--- src/rtl/hw2_arith_pkg.sv ---
// Shared arithmetic-block definitions: FSM encoding common to the shift-add
// multiplier and the divider, plus the default operand width.
package hw2_arith_pkg;

   typedef enum logic [1:0] {
      ST_IDLE = 2'd0,
      ST_RUN  = 2'd1,
      ST_DONE = 2'd2
   } hw2_state_e;

   localparam int HW2_WIDTH_DEF = 16;

endpackage

--- src/rtl/hw2_multiplier.sv ---
// Sequential shift-add unsigned multiplier, one add-and-shift per clock.
// St/Done handshake matches the divider so both can share a controller.
//
// state   | meaning
// --------+---------------------------------------------------------------
// ST_IDLE | waiting for St; operands captured on the accepting edge
// ST_RUN  | WIDTH add-and-shift iterations over the accumulator
// ST_DONE | accumulator holds the product; Product/Done load on exit
module hw2_multiplier
   import hw2_arith_pkg::*;
#(
   parameter int WIDTH = HW2_WIDTH_DEF
) (
   input  logic                 Clk,
   input  logic                 Rst_n,
   input  logic                 St,
   input  logic [WIDTH-1:0]     Multiplicand,
   input  logic [WIDTH-1:0]     Multiplier,
   output logic [2*WIDTH-1:0]   Product,
   output logic                 Busy,
   output logic                 Done
);

   localparam int CW = $clog2(WIDTH + 1);

   hw2_state_e           state_q, state_d;
   logic [WIDTH-1:0]     m_q, m_d;
   logic [2*WIDTH:0]     acc_q, acc_d;
   logic [CW-1:0]        cnt_q, cnt_d;
   logic [2*WIDTH-1:0]   product_q, product_d;
   logic                 busy_q, busy_d;
   logic                 done_q, done_d;

   logic [WIDTH:0]       sum;
   logic [2*WIDTH:0]     acc_add;
   logic [2*WIDTH:0]     acc_sh;

   // Datapath: conditional add into the upper half (carry into the spare top
   // bit), then a logical right shift of the full accumulator.
   always_comb begin
      sum     = {1'b0, acc_q[2*WIDTH-1:WIDTH]} + {1'b0, m_q};
      acc_add = acc_q;
      if (acc_q[0]) begin
         acc_add = {sum, acc_q[WIDTH-1:0]};
      end
      acc_sh  = acc_add >> 1;
   end

   // Next-state and register-input logic; Busy also covers the Done cycle,
   // which is spent back in IDLE so a held St restarts immediately after.
   always_comb begin
      state_d   = state_q;
      m_d       = m_q;
      acc_d     = acc_q;
      cnt_d     = cnt_q;
      product_d = product_q;
      done_d    = 1'b0;
      case (state_q)
         ST_IDLE: begin
            if (St) begin
               m_d     = Multiplicand;
               acc_d   = {{(WIDTH+1){1'b0}}, Multiplier};
               cnt_d   = '0;
               state_d = ST_RUN;
            end
         end
         ST_RUN: begin
            acc_d = acc_sh;
            cnt_d = cnt_q + CW'(1);
            if (cnt_q == CW'(WIDTH - 1)) begin
               state_d = ST_DONE;
            end
         end
         ST_DONE: begin
            product_d = acc_q[2*WIDTH-1:0];
            done_d    = 1'b1;
            state_d   = ST_IDLE;
         end
         default: begin
            state_d = ST_IDLE;
         end
      endcase
      busy_d = (state_d != ST_IDLE) || done_d;
   end

   // State and datapath registers with synchronous active-low reset.
   always_ff @(posedge Clk) begin
      if (!Rst_n) begin
         state_q   <= ST_IDLE;
         m_q       <= '0;
         acc_q     <= '0;
         cnt_q     <= '0;
         product_q <= '0;
         busy_q    <= 1'b0;
         done_q    <= 1'b0;
      end else begin
         state_q   <= state_d;
         m_q       <= m_d;
         acc_q     <= acc_d;
         cnt_q     <= cnt_d;
         product_q <= product_d;
         busy_q    <= busy_d;
         done_q    <= done_d;
      end
   end

   assign Product = product_q;
   assign Busy    = busy_q;
   assign Done    = done_q;

endmodule

--- config.mk ---
export PLATFORM = ihp-sg13g2
export DESIGN_NAME = hw2_multiplier
export DESIGN_NICKNAME = d
export VERILOG_FILES = /design/src/rtl/hw2_arith_pkg.sv /design/src/rtl/hw2_multiplier.sv
export SDC_FILE = /design/constraint.sdc
export NUM_CORES = 1
export LEC_CHECK = 0
export BUFFER_PORTS_ARGS = -buffer_cell sg13g2_buf_2
export CAP_MARGIN = 25
export CELL_PAD_IN_SITES_DETAIL_PLACEMENT = 0
export CELL_PAD_IN_SITES_GLOBAL_PLACEMENT = 1
export CORE_ASPECT_RATIO = 0.75
export CORE_MARGIN = 35
export CORE_UTILIZATION = 40
export CTS_BUF_LIST = sg13g2_buf_4 sg13g2_buf_8
export CTS_CLUSTER_SIZE = 5
export DETAILED_ROUTE_END_ITERATION = 12
export GPL_ROUTABILITY_DRIVEN = 0
export PLACE_DENSITY_LB_ADDON = 0.25
export SLEW_MARGIN = 20
export SYNTH_ARGS = -nofsm -noshare
export SYNTH_HDL_FRONTEND = slang
export SYNTH_SLANG_ARGS = --single-unit
--- constraint.sdc ---
create_clock -name Clk -period 3.2 [get_ports Clk]
set_input_delay 0.64 -clock Clk [delete_from_list [all_inputs] [get_ports Clk]]
set_output_delay 0.64 -clock Clk [all_outputs]
set_load 0.02 [all_outputs]
# Word level (Yosys, flattened, before mapping)
# Index checks and enable logic that the tools add are counted.
[word_totals]
ff_bits = 90
out_inout_bits = 34
wordCells = 28
[classes]
add_sub_neg = 2
n_eq_ne = 4
muxes = 9
reduce_logical = 6
[op_table]
columns = ["cell", "n"]
rows = [
  ["two-way mux 33 bit", 2],
  ["one-hot mux 33 bit (2 select lines)", 1],
  ["adder 16 x 16 -> 17 bit", 1],
  ["one-hot mux 5 bit (2 select lines)", 1],
  ["adder 5 x 1 -> 5 bit (second input constant)", 1],
  ["== test 5 x 4 -> 1 bit (second input constant)", 1],
  ["two-way mux 5 bit", 1],
  ["two-way mux 2 bit", 2],
  ["one-hot mux 2 bit (2 select lines)", 1],
  ["AND reduction 2 bit", 2],
  ["nonzero test 2 bit", 2],
  ["== test 2 x 1 -> 1 bit (second input constant)", 1],
  ["== test 2 bit (second input constant)", 1],
  ["zero test 2 bit", 1],
  ["inequality test 2 bit (second input constant)", 1],
  ["logical OR 1 bit", 1],
  ["two-way mux 1 bit", 1],
]

# Longest topological paths before layout
[logic_depth]
ltp_word = 5
depth_mapped = 11
depth_no_buf = 9

# Worst setup path after synthesis
# OpenSTA, ideal clock, no wires.
[synth_path]
path_kind = "reg-to-reg"
startpoint = "reg acc_q[16]"
endpoint = "reg acc_q[30]"
arrival_time_ps = 1469
required_time_ps = 3062
setup_slack_ps = 1593
path_stages_with_launch = 11
path_buffers = 1
path_cell_list = "dfrbpq_1 a22oi_1 or3_2 a221oi_1 o21ai_1 buf_4 a221oi_1 nor3_1 o21ai_1 xnor2_1 a221oi_1"
[synth_between]
elab_chain_len = 3
[synth_rtl]
columns = ["item", "line", "source"]
rows = [
  ["start, declared", "hw2_multiplier.sv:28", "logic [2*WIDTH:0] acc_q, acc_d;"],
  ["start signal, assigned", "hw2_multiplier.sv:91", "acc_q <= '0;"],
  ["start signal, assigned", "hw2_multiplier.sv:99", "acc_q <= acc_d;"],
  ["adder 16 x 16 -> 17 bit", "hw2_multiplier.sv:41", "sum = {1'b0, acc_q[2*WIDTH-1:WIDTH]} + {1'b0, m_q};"],
  ["two-way mux 33 bit", "hw2_multiplier.sv:43", "if (acc_q[0]) begin"],
  ["one-hot mux 33 bit (2 select lines)", "hw2_multiplier.sv:58", "case (state_q)"],
]
# No other way between the ends.
# A chain may end at the register's enable or synchronous reset.

# Worst setup path after layout
# Same ends and word-level chain as after synthesis.

==> impl_results.md <==
- Detail Placement HPWL: 14800 um
- DR WL Metal3: 8810 um
- Final slew viol count: 0
- Synth Area per Inst: 15.8 um2
- Synth Cell Area: between 9000 and 10000 um2
- Antenna Violating Nets Remaining: 0
- Tapcells: 0
- DRC errors left: 0
- Area grow syn2layout: 17.1%
- Crit path required time: approximately 3300 ps
- Hold path depth: 2
- DRT iter0 DRCs: 176
- Metal2 wire length: 9690 um
- Seq cells post-synth: 89
- CP Max Fanout: 7
- Fmax: 512 MHz
- Leading area contributor after synthesis: dfrbpq_1
- # clock sinks: 89
- Setup Buffers After CTS: 0
- Violated checks: fanout limit
- Ranking of synthesized cells by area: dfrbpq_1, a21oi_1, nand2_1
- Max IR drop VDD: 3.43 mV
- Hold crit path type: reg -> reg
- Worst Slack Setup Final: 1240 ps
- Fillcell total: about 1300
- Post-Synthesis Cells: 572
- Critical Path, Cell by Cell: a22oi_1, or3_2, a221oi_1, o21ai_1, a221oi_1, nor3_1, o21ai_1, xnor2_1, a221oi_1
- # diodes: 0
- Yosys top cell area share: between 40% and 50%
- Final clock skew: about 4.7 ps
- Max-fanout violation count: 1
- Power density over the cells: 225 nW/um2
- Max-capacitance violation count: 0
- Worst slack, placed: 1280 ps
- Endpoints failing setup: 0
- CP max-delay cell: a221oi_1
- Fin nets: 780
- Layout cell share with drive strength beyond 1: between 10% and 20%
- Port Buf Inserts: 68
- Post-synth cell types: 33
- Final period utilization: between 60% and 70%
- Hold-fix buffers, CTS: 0
- Status: finished with violations
- Die Y: 200 um
- Clock Latency Late Sink: ~230 ps
- Grt total ovfl: 0
- Routed WL: 18800 um
- Synth warn: 1
- IO Count: 69
- Fin crit period: roughly 2000 ps
- Die width: 243 um
- Buf+Inv Stages, Crit Path: 0
- Worst Path Arrival: around 2100 ps
- R2r setup slk: 1240 ps
- CP top delay family: compound AO/OA/AOI/OAI gates
- Critical path type: reg -> reg
- Initial Util: between 40% and 50%
- CTS tree: done
- Resized cells post-CTS: 0
- Max_slew headroom: ~86%
- Critical path launch point type: register
- First-pass GRT wire length: 29100 um
- RR Endpoint: acc_q[30]$_SDFFE_PN0P_
- P_leak: 0.724 uW
- Most used cell, CP: a221oi_1
- Critical Path Sink Type: register
- Num CTS Buffers: 17
- Worst-path clk slew: 30 ps
- Initial antenna violation count: 0
- Std cell rows: 33
- Die area: slightly below 50000 um2
- Total GRT Usage: 5.21%
- Longest Clk Path Bufs: 2
- Largest stage delay, worst path: 310 ps
- H-tree depth: 4
- Drt wl/cell: between 20 and 30 um
- Worst hold endpoint: Product[0]$_SDFFE_PN0P_
- Final hold vios: 0
- Min-delay src: Product[0]$_SDFFE_PN0P_
- Commonest cells after routing, fill and taps aside: dfrbpq_1, tiehi, a21oi_1, nand2_1, buf_2
- Vias in the first global route: 4421
- Slew @ Worst Pin: 350 ps
- RSZ-0062 raised after global routing: false
- R2R Path Start: acc_q[16]$_SDFFE_PN0P_
- Core area: 21600 um2
- WL Metal4: about 290 um
- Clock root buffer: buf_8
- Setup tns final: 0 ps
- Ys flop type: dfrbpq_1
- Total iterations of the first detailed-routing run: 4
- Register-to-Register Path Depth: 9
- Total number of vias: 4209
- Via-to-Cell Ratio: 5.61
- Largest net degree at the start of global routing: 17
- Sequential-to-total area share from yosys stat: approximately 48%
==> how the worst max path moves through the flow <==
stage | startpoint | end | cells after the start
floorplan | acc_q[16]$_SDFFE_PN0P_ | acc_q[30]$_SDFFE_PN0P_ | 10
global placement | acc_q[16]$_SDFFE_PN0P_ | acc_q[30]$_SDFFE_PN0P_ | 9
detailed placement | acc_q[16]$_SDFFE_PN0P_ | acc_q[30]$_SDFFE_PN0P_ | 9
CTS | acc_q[16]$_SDFFE_PN0P_ | acc_q[30]$_SDFFE_PN0P_ | 9
global route | acc_q[16]$_SDFFE_PN0P_ | acc_q[30]$_SDFFE_PN0P_ | 9
finish | acc_q[16]$_SDFFE_PN0P_ | acc_q[30]$_SDFFE_PN0P_ | 9
==> area by class of cell <==
class | instances | area (um2) | area share [%]
Sequential cell | 89 | 4360 | 41.3
Multi-Input combinational cell | 415 | 4060 | 38.4
Timing Repair Buffer | 116 | 965 | 9.14
Tie cell | 89 | 646 | 6.11
Clock buffer | 17 | 401 | 3.80
Inverter | 17 | 98.0 | 0.927
Clock inverter | 7 | 38.1 | 0.361
==> worst min-delay path: stages (launching register included) <==
cell,delay (ps)
dfrbpq_1,180
a21oi_1,70
nor2_1,30
==> cells in the mapped netlist, types with 8 or more instances <==
cell and number:
dfrbpq_1 89, a21oi_1 73, nand2_1 73, nor2_1 67
buf_1 40, o21ai_1 37, and2_1 27, mux2_1 25
xnor2_1 25, a22oi_1 16, inv_1 16, nand3_1 13
nor3_1 12, a21o_1 9, a221oi_1 8, buf_8 8
==> registers in the layout (all words and copies together), names as in the netlist <==
signal   flops
state_q      2
acc_q       32
Done         1
Busy         1
Product     32
m_q         16
cnt_q        5
==> logic make-up after synthesis <==
| family | share of synthesized area [%] |
|---|---|
| AOI/OAI and AO/OA | 15.5 |
| xor gates and xnor gates | 4.50 |
| buffers and inverters | 6.66 |
| DFF | 48.3 |
| muxes | 5.25 |
| other | 0.0804 |
| and+or+nand+nor | 19.7 |
==> stage by stage <==
step / instance area (um2) / util [%] / hold slack, ps / instances / power (uW)
final: 10600 / 48.9 / 305 / 750 / 2380
after global routing: 10600 / 48.9 / 320 / 750 / 2460
after CTS: 10600 / 48.9 / 309 / 750 / 2400
after detailed placement: 10100 / 46.8 / 299 / 726 / 1700
after global placement: 10100 / 46.8 / 292 / 726 / 1700
after floorplan: 9660 / - / 284 / 660 / 1660
==> layer usage <==
| metal | vias to the layer above | part of all wire (%) | global-route usage (%) |
|---|---|---|---|
| Metal1 | 2259 | - | - |
| Metal2 | 1891 | 52 | 12.3 |
| Metal3 | 59 | 47 | 8.89 |
| Metal4 | 0 | 1.5 | 0 |
| Metal5 | - | 0 | 0 |
==> power breakdown <==
part | internal [uW] | total (uW) | switching [uW]
clock network | 394 | 689 | 295
logic | 44.0 | 130 | 86.0
registers | 1540 | 1560 | 20.2
total | 1970 | 2380 | 401
Power figures use the tool's default switching activity.
